===== src/rtl/riscv_cache_flush_if.sv =====
// AXI-Lite write-only bus (AW, W, B channels) between riscv_cache_flush and the interconnect.
interface riscv_cache_flush_if #(
    parameter int unsigned ADDR_WIDTH = 64,
    parameter int unsigned DATA_WIDTH = 64
);
    logic                    awvalid;
    logic                    awready;
    logic [ADDR_WIDTH-1:0]   awaddr;
    logic                    wvalid;
    logic                    wready;
    logic [DATA_WIDTH-1:0]   wdata;
    logic [DATA_WIDTH/8-1:0] wstrb;
    logic                    bvalid;
    logic                    bready;
    logic [1:0]              bresp;

    modport master (
        output awvalid, awaddr, wvalid, wdata, wstrb, bready,
        input  awready, wready, bvalid, bresp
    );

    modport slave (
        input  awvalid, awaddr, wvalid, wdata, wstrb, bready,
        output awready, wready, bvalid, bresp
    );
endinterface


===== src/rtl/riscv_cache_flush.sv =====
// Cache write-back engine: reads a range of cache entries and writes each one to memory as a
// single-beat AXI-Lite write. Define RISCV_CACHE_FLUSH_ABORT_ON_ERR_EN to stop on a bad bresp.
module riscv_cache_flush #(
    parameter int unsigned ADDR_WIDTH  = 64,
    parameter int unsigned DATA_WIDTH  = 64,
    parameter int unsigned INDEX_WIDTH = 8
) (
    input  logic                   clk,
    input  logic                   reset,
    input  logic                   i_start,
    input  logic [INDEX_WIDTH-1:0] i_first_idx,
    input  logic [INDEX_WIDTH:0]   i_count,
    input  logic [ADDR_WIDTH-1:0]  i_base_addr,
    output logic                   o_cache_read,
    output logic [ADDR_WIDTH-1:0]  o_cache_rd_addr,
    input  logic [DATA_WIDTH-1:0]  i_cache_data,
    riscv_cache_flush_if.master    axi,
    output logic                   o_busy,
    output logic                   o_done,
    output logic                   o_error
);
    localparam int unsigned BytesPerEntry = DATA_WIDTH / 8;

    typedef enum logic [2:0] {StIdle, StRd, StCap, StXfer, StResp, StDone} state_e;

    state_e                 state_q, state_d;
    logic [INDEX_WIDTH-1:0] idx_q, idx_d;
    logic [INDEX_WIDTH:0]   rem_q, rem_d;
    logic [ADDR_WIDTH-1:0]  base_q, base_d;
    logic [ADDR_WIDTH-1:0]  awaddr_q, awaddr_d;
    logic [DATA_WIDTH-1:0]  wdata_q, wdata_d;
    logic                   awvalid_q, awvalid_d;
    logic                   wvalid_q, wvalid_d;
    logic                   error_q, error_d;
    logic                   aw_hs, w_hs, bad_resp;

    assign aw_hs    = awvalid_q & axi.awready;
    assign w_hs     = wvalid_q & axi.wready;
    assign bad_resp = axi.bresp != 2'b00;

    always_ff @(posedge clk or posedge reset) begin
        if (reset) begin
            state_q   <= StIdle;
            idx_q     <= '0;
            rem_q     <= '0;
            base_q    <= '0;
            awaddr_q  <= '0;
            wdata_q   <= '0;
            awvalid_q <= 1'b0;
            wvalid_q  <= 1'b0;
            error_q   <= 1'b0;
        end else begin
            state_q   <= state_d;
            idx_q     <= idx_d;
            rem_q     <= rem_d;
            base_q    <= base_d;
            awaddr_q  <= awaddr_d;
            wdata_q   <= wdata_d;
            awvalid_q <= awvalid_d;
            wvalid_q  <= wvalid_d;
            error_q   <= error_d;
        end
    end

    always_comb begin
        state_d      = state_q;
        idx_d        = idx_q;
        rem_d        = rem_q;
        base_d       = base_q;
        awaddr_d     = awaddr_q;
        wdata_d      = wdata_q;
        awvalid_d    = awvalid_q;
        wvalid_d     = wvalid_q;
        error_d      = error_q;
        o_cache_read = 1'b0;
        axi.bready   = 1'b0;
        o_done       = 1'b0;

        unique case (state_q)
            StIdle: begin
                if (i_start) begin
                    idx_d   = i_first_idx;
                    rem_d   = i_count;
                    base_d  = i_base_addr;
                    error_d = 1'b0;
                    state_d = (i_count == '0) ? StDone : StRd;
                end
            end
            StRd: begin
                o_cache_read = 1'b1;
                state_d      = StCap;
            end
            StCap: begin
                // Cache data arrives one cycle after the read strobe.
                wdata_d   = i_cache_data;
                awaddr_d  = base_q + ADDR_WIDTH'(idx_q) * ADDR_WIDTH'(BytesPerEntry);
                awvalid_d = 1'b1;
                wvalid_d  = 1'b1;
                state_d   = StXfer;
            end
            StXfer: begin
                if (aw_hs) awvalid_d = 1'b0;
                if (w_hs) wvalid_d = 1'b0;
                if ((aw_hs || !awvalid_q) && (w_hs || !wvalid_q)) state_d = StResp;
            end
            StResp: begin
                axi.bready = 1'b1;
                if (axi.bvalid) begin
                    if (bad_resp) error_d = 1'b1;
                    idx_d   = idx_q + 1'b1;
                    rem_d   = rem_q - 1'b1;
                    state_d = (rem_q == 1) ? StDone : StRd;
`ifdef RISCV_CACHE_FLUSH_ABORT_ON_ERR_EN
                    if (bad_resp) state_d = StDone;
`endif
                end
            end
            StDone: begin
                o_done  = 1'b1;
                state_d = StIdle;
            end
            default: state_d = StIdle;
        endcase
    end

    assign o_cache_rd_addr = ADDR_WIDTH'(idx_q);
    assign axi.awvalid     = awvalid_q;
    assign axi.awaddr      = awaddr_q;
    assign axi.wvalid      = wvalid_q;
    assign axi.wdata       = wdata_q;
    assign axi.wstrb       = '1;
    assign o_busy          = (state_q != StIdle) && (state_q != StDone);
    assign o_error         = error_q;
endmodule


===== src/flat_wrapper.sv =====
// flat-port wrapper written by rule: the top's interface ports become plain ports
module riscv_cache_flush_flat 
#(
    parameter int unsigned ADDR_WIDTH  = 64,
    parameter int unsigned DATA_WIDTH  = 64,
    parameter int unsigned INDEX_WIDTH = 8
)
  (clk, reset, i_start, i_first_idx, i_count, i_base_addr, o_cache_read, o_cache_rd_addr, i_cache_data, o_busy, o_done, o_error, axi_awvalid, axi_awaddr, axi_wvalid, axi_wdata, axi_wstrb, axi_bready, axi_awready, axi_wready, axi_bvalid, axi_bresp);
  riscv_cache_flush_if #(.ADDR_WIDTH(ADDR_WIDTH), .DATA_WIDTH(DATA_WIDTH)) axi_i ();
  input  logic clk;
  input  logic reset;
  input  logic i_start;
  input  logic [INDEX_WIDTH-1:0] i_first_idx;
  input  logic [INDEX_WIDTH:0] i_count;
  input  logic [ADDR_WIDTH-1:0] i_base_addr;
  output logic o_cache_read;
  output logic [ADDR_WIDTH-1:0] o_cache_rd_addr;
  input  logic [DATA_WIDTH-1:0] i_cache_data;
  output logic o_busy;
  output logic o_done;
  output logic o_error;
  output wire logic [$bits(axi_i.awvalid)-1:0] axi_awvalid;
  output wire logic [$bits(axi_i.awaddr)-1:0] axi_awaddr;
  output wire logic [$bits(axi_i.wvalid)-1:0] axi_wvalid;
  output wire logic [$bits(axi_i.wdata)-1:0] axi_wdata;
  output wire logic [$bits(axi_i.wstrb)-1:0] axi_wstrb;
  output wire logic [$bits(axi_i.bready)-1:0] axi_bready;
  input wire logic [$bits(axi_i.awready)-1:0] axi_awready;
  input wire logic [$bits(axi_i.wready)-1:0] axi_wready;
  input wire logic [$bits(axi_i.bvalid)-1:0] axi_bvalid;
  input wire logic [$bits(axi_i.bresp)-1:0] axi_bresp;
  assign axi_awvalid = axi_i.awvalid;
  assign axi_awaddr = axi_i.awaddr;
  assign axi_wvalid = axi_i.wvalid;
  assign axi_wdata = axi_i.wdata;
  assign axi_wstrb = axi_i.wstrb;
  assign axi_bready = axi_i.bready;
  assign axi_i.awready = axi_awready;
  assign axi_i.wready = axi_wready;
  assign axi_i.bvalid = axi_bvalid;
  assign axi_i.bresp = axi_bresp;
  riscv_cache_flush #(.ADDR_WIDTH(ADDR_WIDTH), .DATA_WIDTH(DATA_WIDTH), .INDEX_WIDTH(INDEX_WIDTH)) u_core (.clk(clk), .reset(reset), .i_start(i_start), .i_first_idx(i_first_idx), .i_count(i_count), .i_base_addr(i_base_addr), .o_cache_read(o_cache_read), .o_cache_rd_addr(o_cache_rd_addr), .i_cache_data(i_cache_data), .axi(axi_i), .o_busy(o_busy), .o_done(o_done), .o_error(o_error));
endmodule

===== config.mk =====
export PLATFORM = ihp-sg13g2
export DESIGN_NAME = riscv_cache_flush_flat
export DESIGN_NICKNAME = d
export VERILOG_FILES = /design/src/rtl/riscv_cache_flush_if.sv /design/src/rtl/riscv_cache_flush.sv /design/src/flat_wrapper.sv
export SDC_FILE = /design/constraint.sdc
export NUM_CORES = 1
export LEC_CHECK = 0
export BUFFER_PORTS_ARGS = -buffer_cell sg13g2_buf_2
export CORE_ASPECT_RATIO = 0.7
export CORE_MARGIN = 20
export CORE_UTILIZATION = 40
export DETAILED_ROUTE_END_ITERATION = 6
export SLEW_MARGIN = 15
export SYNTH_ARGS = -nofsm -noshare
export SYNTH_HDL_FRONTEND = slang
export SYNTH_SLANG_ARGS = --single-unit

===== constraint.sdc =====
create_clock -name clk -period 6.9 [get_ports clk]
set_input_delay 1.38 -clock clk [delete_from_list [all_inputs] [get_ports clk]]
set_output_delay 1.38 -clock clk [all_outputs]
set_load 0.02 [all_outputs]

==> results of run 1 <==
## per-layer routing
| metal | share of wire, % | routed length, um | track usage (%) |
|---|---|---|---|
| Metal5 | 0 | 0 | 0 |
| Metal4 | 1.1 | 502 | 0 |
| Metal3 | 47 | 21700 | 14.81 |
| Metal2 | 52 | 23680 | 19.65 |
## cell families (layout without fill, tap and decap cells)
kind of cell	Yosys count	after routing	share of synthesized area, %
multiplexers	133	133	12.29
AND/OR/NAND/NOR	335	335	15.34
other	2	64	0.07391
XOR/XNOR	40	40	2.956
flip-flops	215	215	53.63
buffers and inverters	185	474	6.993
AO/OA/AOI/OAI	179	179	8.717
## cell usage in the layout (no fill, tap or decap)
master	instances
a21oi_2	1
nor2b_1	8
and3_1	9
nand3b_1	2
buf_16	28
buf_1	116
a21oi_1	53
and4_1	8
o21ai_1	95
nor4_2	1
a21o_1	6
or3_1	1
nand2_1	90
inv_1	30
nor3_2	1
tiehi	8
tielo	56
buf_2	295
nor2_1	29
dfrbpq_1	215
or2_1	5
nand2b_1	8
a22oi_1	19
nand3_1	75
nor3_1	34
xor2_1	3
a221oi_1	5
mux2_1	133
nor4_1	4
nand4_1	26
buf_8	5
or4_1	5
nor2_2	1
and2_1	28
xnor2_1	37
## power groups by stage
stage          clock network (uW)  registers, uW  logic, uW
4_1_cts                      1010           2900       2030
3_3_place_gp                    0           2910       2000
2_1_floorplan                   0           3020       1240
5_1_grt                      1060           2960       2210
6_report                      997           2900       2010
3_5_place_dp                    0           2910       2020
## worst max-delay path, delay by kind of cell
kind	cells	cell delay (ns)
and+or+nand+nor	2	0.21
buffers and inverters	5	1.09
muxes	1	0.22
## through the flow
step	power [uW]	utilization [%]	setup WS (ns)	hold WS [ns]
2_1_floorplan	4258	-	1.671	0.2698
3_3_place_gp	4904	46.67	3.911	0.2724
3_5_place_dp	4931	46.67	3.863	0.2750
4_1_cts	5936	49.57	4.197	0.2830
5_1_grt	6227	49.57	4.079	0.2961
6_report	5900	49.57	4.199	0.2809
## final cells by class
cell class	instances	area share (%)
Timing Repair Buffer	411	14.79
Tie cell	64	1.953
Sequential cell	215	44.28
Clock buffer	33	5.835
Multi-Input combinational cell	687	32.46
Inverter	29	0.6636
Clock inverter	1	0.02288
## how the worst min path moves through the flow
stage          depth (start not counted)               endpoint  slack [ns]             startpoint
2_1_floorplan                          2        u_core.rem_q[5]        0.27        u_core.rem_q[5]
3_3_place_gp                           2  u_core.axi.awaddr[26]        0.27  u_core.axi.awaddr[26]
3_5_place_dp                           2  u_core.axi.awaddr[28]        0.28  u_core.axi.awaddr[28]
4_1_cts                                2  u_core.axi.awaddr[28]        0.28  u_core.axi.awaddr[28]
6_report                               2  u_core.axi.awaddr[30]        0.28  u_core.axi.awaddr[30]
5_1_grt                                2   u_core.axi.awaddr[6]        0.30   u_core.axi.awaddr[6]
## state kept, by name (all words and copies together), names as in the netlist
name                flops
u_core.axi.awaddr      64
u_core.axi.wdata       64
u_core.base_q          64
u_core.rem_q            9
u_core.idx_q            8
u_core.state_q          3
u_core.axi.awvalid      1
u_core.axi.wvalid       1
u_core.o_error          1
==> results.sh, run 1 <==
export IMPL_status="complete, no violations"
export IMPL_clock_sinks=215
export IMPL_ir_worst_vdd_v=0.005116
export IMPL_regArea_mm2=0.01053
export IMPL_ant_nets=0
export IMPL_r2r_end="u_core.axi.wdata[45]"
export IMPL_endpoint_kind="flop"
export IMPL_synth_seq_cells=215
export IMPL_tightest_slew_ns=0.5278
export IMPL_multi_input_area_mm2=0.007720
export IMPL_crit_path_start_kind="primary input"
export IMPL_wirelength_um=45880
export IMPL_drv_fanout=0
export IMPL_grtUsageTotal_pct=8.499
export IMPL_p_switching_uw=1793
export IMPL_synthDistinctLibCells=35
export IMPL_h_tree_depth=2
export IMPL_path_class="in -> reg"
export IMPL_cts_setup_buffers=0
export IMPL_placedCellCount=1406
export IMPL_fin_nets=1593
export IMPL_grt_max_degree=9
export IMPL_drcViolationCount=0
export IMPL_start_util_pct=40.93
export IMPL_dp_hpwl_um=37680
export IMPL_core_area_mm2=0.04799
export IMPL_fin_crit_sh_pct=39.15
export IMPL_cpPeakStageDelay_ns=0.28
export IMPL_setup_viol=0
export IMPL_swShare_pct=30.39
export IMPL_yosys_warnings=1
export IMPL_crit_start="i_start"
export IMPL_cp_arrival_ns=2.89
export IMPL_p_seq_share_pct=49.1
export IMPL_timing_final_hold_violations=0
export IMPL_drt_iter0_markers=296
export IMPL_numCtsBuffers=32
export IMPL_rrSetupSlack_ns=4.72
export IMPL_p_clk_share_pct=16.9
export IMPL_synth_top_cell_by_area="dfrbpq_1"
export IMPL_grt_overflow_total=0
export IMPL_yosysMostFrequentCell="dfrbpq_1"
export IMPL_dominantRegCellSynth="dfrbpq_1"
export IMPL_finClkSkew_ns=0.01550
export IMPL_clk_pin_slew_ns=0.03
export IMPL_row_count=48
export IMPL_power_leakage_uw=1.662
export IMPL_synthesis_area_mm2=0.01964
export IMPL_powerDensity_mw_per_mm2=248.0
export IMPL_place_area_mm2=0.02239
export IMPL_grt_pass1_vias=9247
export IMPL_netlist_instances=1089
export IMPL_cp_slowest_cell="buf_1"
export IMPL_first_pass_iters=4
export IMPL_r2r_start="u_core.state_q[2]"
export IMPL_wl_per_cell_um=31.86
export IMPL_antenna_cells=0
export IMPL_clock_root_buffer="buf_8"
export IMPL_antenna_found_initial=0
export IMPL_grt_pass1_wl_um=68260
export IMPL_hold_buffers=0
export IMPL_comb_power_share_pct=34.0
export IMPL_drive_above_1_share_pct=23.06
export IMPL_cts_tree="built"
export IMPL_synth_top_cells_by_count="dfrbpq_1, buf_1, mux2_1"
export IMPL_hold_path_class="reg -> reg"
export IMPL_internal_power_uw=4105
export IMPL_stdcell_count=1440
export IMPL_vias=8588
export IMPL_rsz0062_at_grt="false"
export IMPL_seq_area_frac_synth_pct=53.63
export IMPL_clock_path_buffers=3
export IMPL_die_area_mm2=0.06871
export IMPL_post_cts_resized=0
export IMPL_die_height_um=225.4
export IMPL_fmax_ghz=0.3702
export IMPL_synth_top_cell_area_share_pct=53.63
export IMPL_syn_to_final_growth_pct=21.11
export IMPL_portBuffers=295
export IMPL_place_gp_congestion=0.5577
export IMPL_design_area_mm2=0.02379
export IMPL_synth_area_top_cells="dfrbpq_1, mux2_1, buf_1, o21ai_1, nand3_1"
export IMPL_critPathCapture="u_core.base_q[36]"
export IMPL_crit_chain="buf_2 > nor2b_1 > nand2_1 > buf_1 > buf_1 > buf_1 > buf_1 > mux2_1"
export IMPL_avgSynthCellArea_um2=18.04
export IMPL_maxSlewHeadroom_pct=78.95
export IMPL_nFillCells=2750
export IMPL_reg2reg_depth=9
export IMPL_cpMostUsedCell="buf_1"
export IMPL_viasPerCell=5.964
export IMPL_drv_slew=0
export IMPL_maxCapViolCount=0
export IMPL_setup_tns_ns=0
export IMPL_period_needed_ns=2.701
export IMPL_num_io_pins=360
export IMPL_dieWidth_um=304.9
export IMPL_clk_latency_ns=0.32
export IMPL_crit_fanout=8
export IMPL_tap_cells=0
export IMPL_worstPathRequired_ns=7.09
(Power assumes the default switching activity.)
==> run 2, diff against run 1 <==
--- a/config.mk
+++ b/config.mk
@@ -10,6 +10,7 @@
 export CORE_MARGIN = 20
 export CORE_UTILIZATION = 40
 export DETAILED_ROUTE_END_ITERATION = 6
+export PLACE_DENSITY = 0.67
 export SLEW_MARGIN = 15
 export SYNTH_ARGS = -nofsm -noshare
 export SYNTH_HDL_FRONTEND = slang
==> constraint.sdc (replaced) <==
create_clock -name clk -period 2.4 [get_ports clk]
set_input_delay 0.48 -clock clk [delete_from_list [all_inputs] [get_ports clk]]
set_output_delay 0.48 -clock clk [all_outputs]
set_load 0.02 [all_outputs]
==> run 2 against run 1 <==
Register-to-register slack got worse by 4.3 ns. Combinational power rose to 2.9 times the previous value. Clock skew fell by 0.0055 ns. Wire length rose by 1.1%. Cell area rose by 0.53%. Utilization rose by 0.26 points. Non-clock buffer count rose by 15. Sequential power rose to 2.9 times the previous value. Worst setup slack got worse by 3.8 ns. Power rose to 2.9 times the previous value. Worst hold slack improved by 0.0014 ns. Via count rose by 0.94%.
==> results.sh, run 2 (same netlist as run 1, synthesis figures left out) <==
export IMPL_status="complete, no violations"
export IMPL_grtUsageTotal_pct=8.528
export IMPL_crit_family="simple AND/OR/NAND/NOR gates"
export IMPL_setup_viol=0
export IMPL_clock_path_buffers=3
export IMPL_path_class="reg -> reg"
export IMPL_drt_iter0_markers=411
export IMPL_antenna_cells=0
export IMPL_dp_hpwl_um=37930
export IMPL_cpPeakStageDelay_ns=0.47
export IMPL_die_area_mm2=0.06871
export IMPL_syn_to_final_growth_pct=21.75
export IMPL_grt_pass1_vias=9241
export IMPL_final_common_cell="buf_2"
export IMPL_endpoint_kind="flop"
export IMPL_critPathCapture="u_core.axi.awaddr[47]"
export IMPL_preCtsSetupSlack_ns=0.4830
export IMPL_design_area_mm2=0.02391
export IMPL_setup_tns_ns=0
export IMPL_utilization_pct=49.83
export IMPL_fmax_ghz=0.5092
export IMPL_period_needed_ns=1.964
export IMPL_clk_latency_ns=0.30
export IMPL_wirelength_um=46370
export IMPL_reg2reg_depth=7
export IMPL_dieWidth_um=304.9
export IMPL_rrSetupSlack_ns=0.44
export IMPL_crit_start="u_core.base_q[11]"
export IMPL_maxCapViolCount=0
export IMPL_drcViolationCount=0
export IMPL_crit_path_start_kind="flop"
export IMPL_die_height_um=225.4
export IMPL_grt_max_degree=9
export IMPL_crit_chain="nand3_1 > nor4_2 > nand4_1 > nor2_2 > buf_1 > nand4_1 > nand3_1"
export IMPL_r2r_start="u_core.base_q[11]"
export IMPL_grt_pass1_wl_um=68550
export IMPL_timing_final_hold_violations=0
export IMPL_fin_crit_sh_pct=81.83
export IMPL_ant_nets=0
export IMPL_drv_slew=0
export IMPL_wl_per_cell_um=31.87
export IMPL_place_area_mm2=0.02252
export IMPL_r2r_end="u_core.axi.awaddr[47]"
export IMPL_clock_root_buffer="buf_8"
export IMPL_hold_path_class="reg -> reg"
export IMPL_cp_arrival_ns=2.14
export IMPL_power_leakage_uw=1.649
export IMPL_num_io_pins=360
export IMPL_core_area_mm2=0.04799
export IMPL_first_pass_iters=4
export IMPL_antenna_found_initial=0
export IMPL_ir_worst_vdd_v=0.008863
export IMPL_regArea_mm2=0.01053
export IMPL_numCtsBuffers=32
export IMPL_post_cts_resized=0
export IMPL_portBuffers=295
export IMPL_vias=8669
export IMPL_fin_nets=1608
export IMPL_drive_above_1_share_pct=23.30
export IMPL_worstPathRequired_ns=2.57
export IMPL_placedCellCount=1421
export IMPL_viasPerCell=5.958
export IMPL_nFillCells=2764
export IMPL_final_cell_mix="buf_2, dfrbpq_1, mux2_1"
export IMPL_drv_fanout=0
export IMPL_grt_overflow_total=0
export IMPL_powerDensity_mw_per_mm2=711.9
export IMPL_critical_path_buf_inv_count=1
export IMPL_row_count=48
export IMPL_crit_fanout=8
export IMPL_cts_setup_buffers=0
export IMPL_cts_tree="built"
export IMPL_h_tree_depth=2
export IMPL_stdcell_count=1455
export IMPL_maxSlewHeadroom_pct=81.54
export IMPL_crit_cells=7
export IMPL_clock_sinks=215
export IMPL_clk_pin_slew_ns=0.03
export IMPL_cp_slowest_cell="nand4_1"
export IMPL_start_util_pct=40.93
export IMPL_finalWorstSetupSlack_ns=0.4362
export IMPL_tap_cells=0
export IMPL_hold_buffers=0
export IMPL_multi_input_area_mm2=0.007720
export IMPL_place_gp_congestion=0.5589
export IMPL_finClkSkew_ns=0.009979
export IMPL_tightest_slew_ns=0.4628
export IMPL_rsz0062_at_grt="false"
run 2: changes by cell type in the layout (fill, tap and decap cells not counted):
cell   before  now
inv_4       0    1
buf_2     295  301
inv_1      30   29
buf_1     116  125
run 2: metal layers:
layer	GRT usage (%)	part of all wire, %	routed length (um)
Metal4	0.1496	1.2	553
Metal3	14.39	46	21310
Metal5	0	0.037	17
Metal2	20.16	53	24490
run 2: how the worst min path moves through the flow:
| stage | cells past startpoint | end | startpoint | slack, ns |
|---|---|---|---|---|
| after global routing | 2 | u_core.axi.awaddr[13] | u_core.axi.awaddr[13] | 0.30 |
| after CTS | 2 | u_core.axi.awaddr[18] | u_core.axi.awaddr[18] | 0.28 |
| after global placement | 2 | u_core.axi.awaddr[3] | u_core.axi.awaddr[3] | 0.27 |
| after detailed placement | 2 | u_core.axi.awaddr[18] | u_core.axi.awaddr[18] | 0.28 |
| after floorplan | 2 | u_core.rem_q[5] | u_core.rem_q[5] | 0.27 |
| final | 2 | u_core.axi.awaddr[33] | u_core.axi.awaddr[33] | 0.28 |
run 2: through the flow:
stage               hold slack, ns  total power [uW]
floorplan                   0.2698             12180
global placement            0.2724             14130
detailed placement          0.2764             14240
CTS                         0.2848             17150
global route                0.2951             17970
finish                      0.2824             17020
run 2: worst min-delay path, stage by stage (launching register included):
cell and delay (ns):
dfrbpq_1 0.17, nand2_1 0.04, o21ai_1 0.04
run 2: power by group:
part / internal [uW] / switching (uW)
combinational: 2620 / 3240
sequential: 7390 / 906
clock: 1840 / 1030
total: 11800 / 5180
run 2: cell type report:
type / instances / share of cell area, %
Timing Repair Buffer: 426 / 15.21
Clock inverter: 1 / 0.02276
Sequential cell: 215 / 44.05
Inverter: 29 / 0.6829
Clock buffer: 33 / 5.805
Tie cell: 64 / 1.942
Multi-Input combinational cell: 687 / 32.29
==> run 3, diff against run 2 <==
--- a/config.mk
+++ b/config.mk
@@ -5,12 +5,13 @@
 export SDC_FILE = /design/constraint.sdc
 export NUM_CORES = 1
 export LEC_CHECK = 0
+export ABC_AREA = 1
 export BUFFER_PORTS_ARGS = -buffer_cell sg13g2_buf_2
 export CORE_ASPECT_RATIO = 0.7
 export CORE_MARGIN = 20
 export CORE_UTILIZATION = 40
 export DETAILED_ROUTE_END_ITERATION = 6
-export PLACE_DENSITY = 0.67
+export PLACE_DENSITY = 0.66
 export SLEW_MARGIN = 15
 export SYNTH_ARGS = -nofsm -noshare
 export SYNTH_HDL_FRONTEND = slang
==> constraint.sdc (replaced) <==
create_clock -name clk -period 2 [get_ports clk]
set_input_delay 0.4 -clock clk [delete_from_list [all_inputs] [get_ports clk]]
set_output_delay 0.4 -clock clk [all_outputs]
set_load 0.02 [all_outputs]
==> run 3 against run 2 <==
The flow now finishes with violations (setup timing). Clock power is 20% higher. Non-clock buffer count increased by 105. Synthesized cell count shrank 2.2%.
==> results.sh, run 3 <==
export IMPL_status="finished, violations left"
export IMPL_violations="setup timing"
export IMPL_p_clk_share_pct=17.3
export IMPL_yosysMostFrequentCell="dfrbpq_1"
export IMPL_die_area_mm2=0.06450
export IMPL_comb_power_share_pct=34.6
export IMPL_synth_top_cell_by_area="dfrbpq_1"
export IMPL_internal_power_uw=14000
export IMPL_rrSetupSlack_ns=-0.37
export IMPL_endpoint_kind="flop"
export IMPL_antenna_cells=0
export IMPL_path_class="reg -> reg"
export IMPL_vias=8498
export IMPL_stdcell_count=1586
export IMPL_hold_buffers=0
export IMPL_grt_pass1_vias=9138
export IMPL_place_gp_congestion=0.5626
export IMPL_grt_pass1_wl_um=64920
export IMPL_clk_latency_ns=0.30
export IMPL_cpPeakStageDelay_ns=0.18
export IMPL_place_area_mm2=0.02187
export IMPL_p_seq_share_pct=48.1
export IMPL_seq_area_frac_synth_pct=57.81
export IMPL_finClkSkew_ns=0.01226
export IMPL_cp_arrival_ns=2.53
export IMPL_tightest_slew_ns=0.2879
export IMPL_fin_crit_sh_pct=118.3
export IMPL_cp_slowest_cell="dfrbpq_2"
export IMPL_placedCellCount=1481
export IMPL_final_common_cell="buf_2"
export IMPL_nFillCells=2457
export IMPL_row_count=46
export IMPL_yosys_warnings=1
export IMPL_maxCapViolCount=0
export IMPL_fin_nets=1739
export IMPL_core_area_mm2=0.04432
export IMPL_numCtsBuffers=32
export IMPL_clock_path_buffers=3
export IMPL_dp_hpwl_um=35790
export IMPL_drv_slew=0
export IMPL_wirelength_um=44330
export IMPL_rsz0062_at_grt="true"
export IMPL_min_from="axi_bvalid"
export IMPL_fin_hold_ws_ns=0.2547
export IMPL_worstPathRequired_ns=2.17
export IMPL_period_needed_ns=2.367
export IMPL_antenna_found_initial=0
export IMPL_finalWorstSetupSlack_ns=-0.3669
export IMPL_crit_path_start_kind="flop"
export IMPL_drcViolationCount=0
export IMPL_grt_max_degree=9
export IMPL_r2r_start="u_core.idx_q[0]"
export IMPL_powerDensity_mw_per_mm2=825.2
export IMPL_crit_family="simple AND/OR/NAND/NOR gates"
export IMPL_drv_fanout=0
export IMPL_viasPerCell=5.358
export IMPL_grt_overflow_total=0
export IMPL_h_tree_depth=2
export IMPL_timing_final_hold_violations=0
export IMPL_synth_area_top_cells="dfrbpq_1, mux2_1, o21ai_1, nand2_1, buf_1"
export IMPL_first_pass_iters=4
export IMPL_drt_iter0_markers=325
export IMPL_clk_pin_slew_ns=0.03
export IMPL_syn_to_final_growth_pct=31.97
export IMPL_netlist_instances=1065
export IMPL_design_area_mm2=0.02404
export IMPL_synth_top_cells_by_count="dfrbpq_1, nand2_1, inv_1"
export IMPL_critical_path_buf_inv_count=4
export IMPL_hold_path_class="in -> reg"
export IMPL_dominantRegCellSynth="dfrbpq_1"
export IMPL_die_height_um=218.6
export IMPL_ant_nets=0
export IMPL_crit_fanout=4
export IMPL_dieWidth_um=295.1
export IMPL_setup_viol=33
export IMPL_clock_root_buffer="buf_8"
export IMPL_final_cell_mix="buf_2, dfrbpq_1, buf_1"
export IMPL_ir_worst_vdd_v=0.01839
export IMPL_maxSlewHeadroom_pct=88.52
export IMPL_tap_cells=0
export IMPL_avgSynthCellArea_um2=17.11
export IMPL_p_switching_uw=5836
export IMPL_clock_sinks=215
export IMPL_setup_tns_ns=-7.830
export IMPL_num_io_pins=360
export IMPL_wl_per_cell_um=27.95
export IMPL_r2r_end="u_core.axi.awaddr[50]"
export IMPL_drive_above_1_share_pct=26.67
export IMPL_reg2reg_depth=22
export IMPL_fmax_ghz=0.4225
export IMPL_synthDistinctLibCells=28
export IMPL_power_leakage_uw=1.419
export IMPL_start_util_pct=41.11
export IMPL_crit_chain="nand2_2 > o21ai_1 > nand2_2 > nand3_1 > nand3_1 > nand2_2 > nand3_1 > nand2_2 > nand4_1 > buf_2 > nor3_2 > nand4_1 > buf_4 > nor3_2 > nand3_1 > nor2_2 > nand2_2 > nor2_2 > buf_2 > buf_1 > nor2_1 > o21ai_1"
export IMPL_synthesis_area_mm2=0.01822
export IMPL_synth_seq_cells=215
export IMPL_cts_tree="built"
export IMPL_hold_end="u_core.state_q[2]"
export IMPL_swShare_pct=29.41
export IMPL_synth_top_cell_area_share_pct=57.81
export IMPL_cpMostUsedCell="nand2_2"
export IMPL_portBuffers=295
export IMPL_grtUsageTotal_pct=8.598
export IMPL_hold_path_cell_count=2
==> run 3: changes by cell type in the layout (fill, tap and decap cells not counted), moves of 19 or more <==
cell     delta
nand2_2    +23
mux2_1     -53
nor3_1     -19
nor2_1     +40
buf_2      +22
o21ai_1    +19
nand2_1    +27
and2_1     -27
nand3_1    -37
inv_1      +98
buf_1      +73
==> run 3: cells by family (layout without fill, tap and decap cells) <==
| logic type | Yosys count | count (layout) | synth area share (%) |
|---|---|---|---|
| mux | 80 | 80 | 7.967 |
| xor+xnor | 31 | 31 | 2.470 |
| flops | 215 | 215 | 57.81 |
| buf+inv | 237 | 696 | 8.186 |
| simple gates | 312 | 312 | 13.85 |
| other cells | 2 | 64 | 0.07967 |
| compound gates | 188 | 188 | 9.637 |
==> run 3: worst max-delay path by stage <==
stage,to,startpoint,depth (start not counted),slack [ns]
2_1_floorplan,u_core.axi.awaddr[53],u_core.idx_q[0],20,-0.28
3_3_place_gp,u_core.axi.awaddr[53],u_core.base_q[3],21,-0.24
3_5_place_dp,u_core.axi.awaddr[53],u_core.idx_q[1],21,-0.33
4_1_cts,u_core.axi.awaddr[9],u_core.idx_q[0],32,-0.29
5_1_grt,u_core.axi.awaddr[51],u_core.idx_q[0],21,-0.58
6_report,u_core.axi.awaddr[50],u_core.idx_q[0],22,-0.37
==> run 3: through the flow <==
stage,power (uW),worst slack [ns],utilization (%)
2_1_floorplan,13330,-0.2789,-
3_3_place_gp,15790,-0.2372,49.35
3_5_place_dp,15890,-0.3304,49.35
4_1_cts,19780,-0.2944,53.93
5_1_grt,20850,-0.5780,54.25
6_report,19840,-0.3669,54.25
==> run 3: final cells by class <==
cell class | count | area, um2 | share of cell area (%)
repair buffers | 531 | 4585 | 19.07
tie cells | 64 | 464.5 | 1.932
clock buffers | 33 | 1388 | 5.773
flip-flops and latches | 215 | 10540 | 43.83
clock inverters | 1 | 5.443 | 0.02264
inverters | 131 | 725.8 | 3.018
multi-input cells | 611 | 6336 | 26.35
==> run 3: what timing repair did <==
| item | in CTS | in global routing |
|---|---|---|
| pin swaps | 13 | 26 |
| setup buffers | 73 | 14 |
| gates resized for setup | 29 | 33 |
| setup endpoints to repair | 32 | 45 |
==> run 3: worst register-to-register path: stages (launching register included) <==
cell and delay, ns:
dfrbpq_2 0.18, nand2_2 0.06, o21ai_1 0.14, nand2_2 0.07
nand3_1 0.06, nand3_1 0.10, nand2_2 0.06, nand3_1 0.11
nand2_2 0.07, nand4_1 0.09, buf_2 0.11, nor3_2 0.09
nand4_1 0.11, buf_4 0.12, nor3_2 0.14, nand3_1 0.15
nor2_2 0.11, nand2_2 0.07, nor2_2 0.11, buf_2 0.11
buf_1 0.07, nor2_1 0.03, o21ai_1 0.07
==> run 3: power groups by stage <==
stage | Sequential (uW) | Combinational, uW | Clock, uW
3_3_place_gp | 9540 | 6250 | 0
2_1_floorplan | 10200 | 3140 | 0
6_report | 9550 | 6860 | 3430
4_1_cts | 9550 | 6770 | 3460
5_1_grt | 9730 | 7510 | 3610
3_5_place_dp | 9580 | 6310 | 0
==> run 3: layer usage <==
layer / share of wire [%] / track usage (%) / wire length (um) / vias to the layer above
Metal1: - / - / - / 4574
Metal3: 48 / 15.21 / 21300 / 95
Metal2: 51 / 19.54 / 22580 / 3827
Metal5: 0.0068 / 0 / 3 / -
Metal4: 1.0 / 0 / 445 / 2
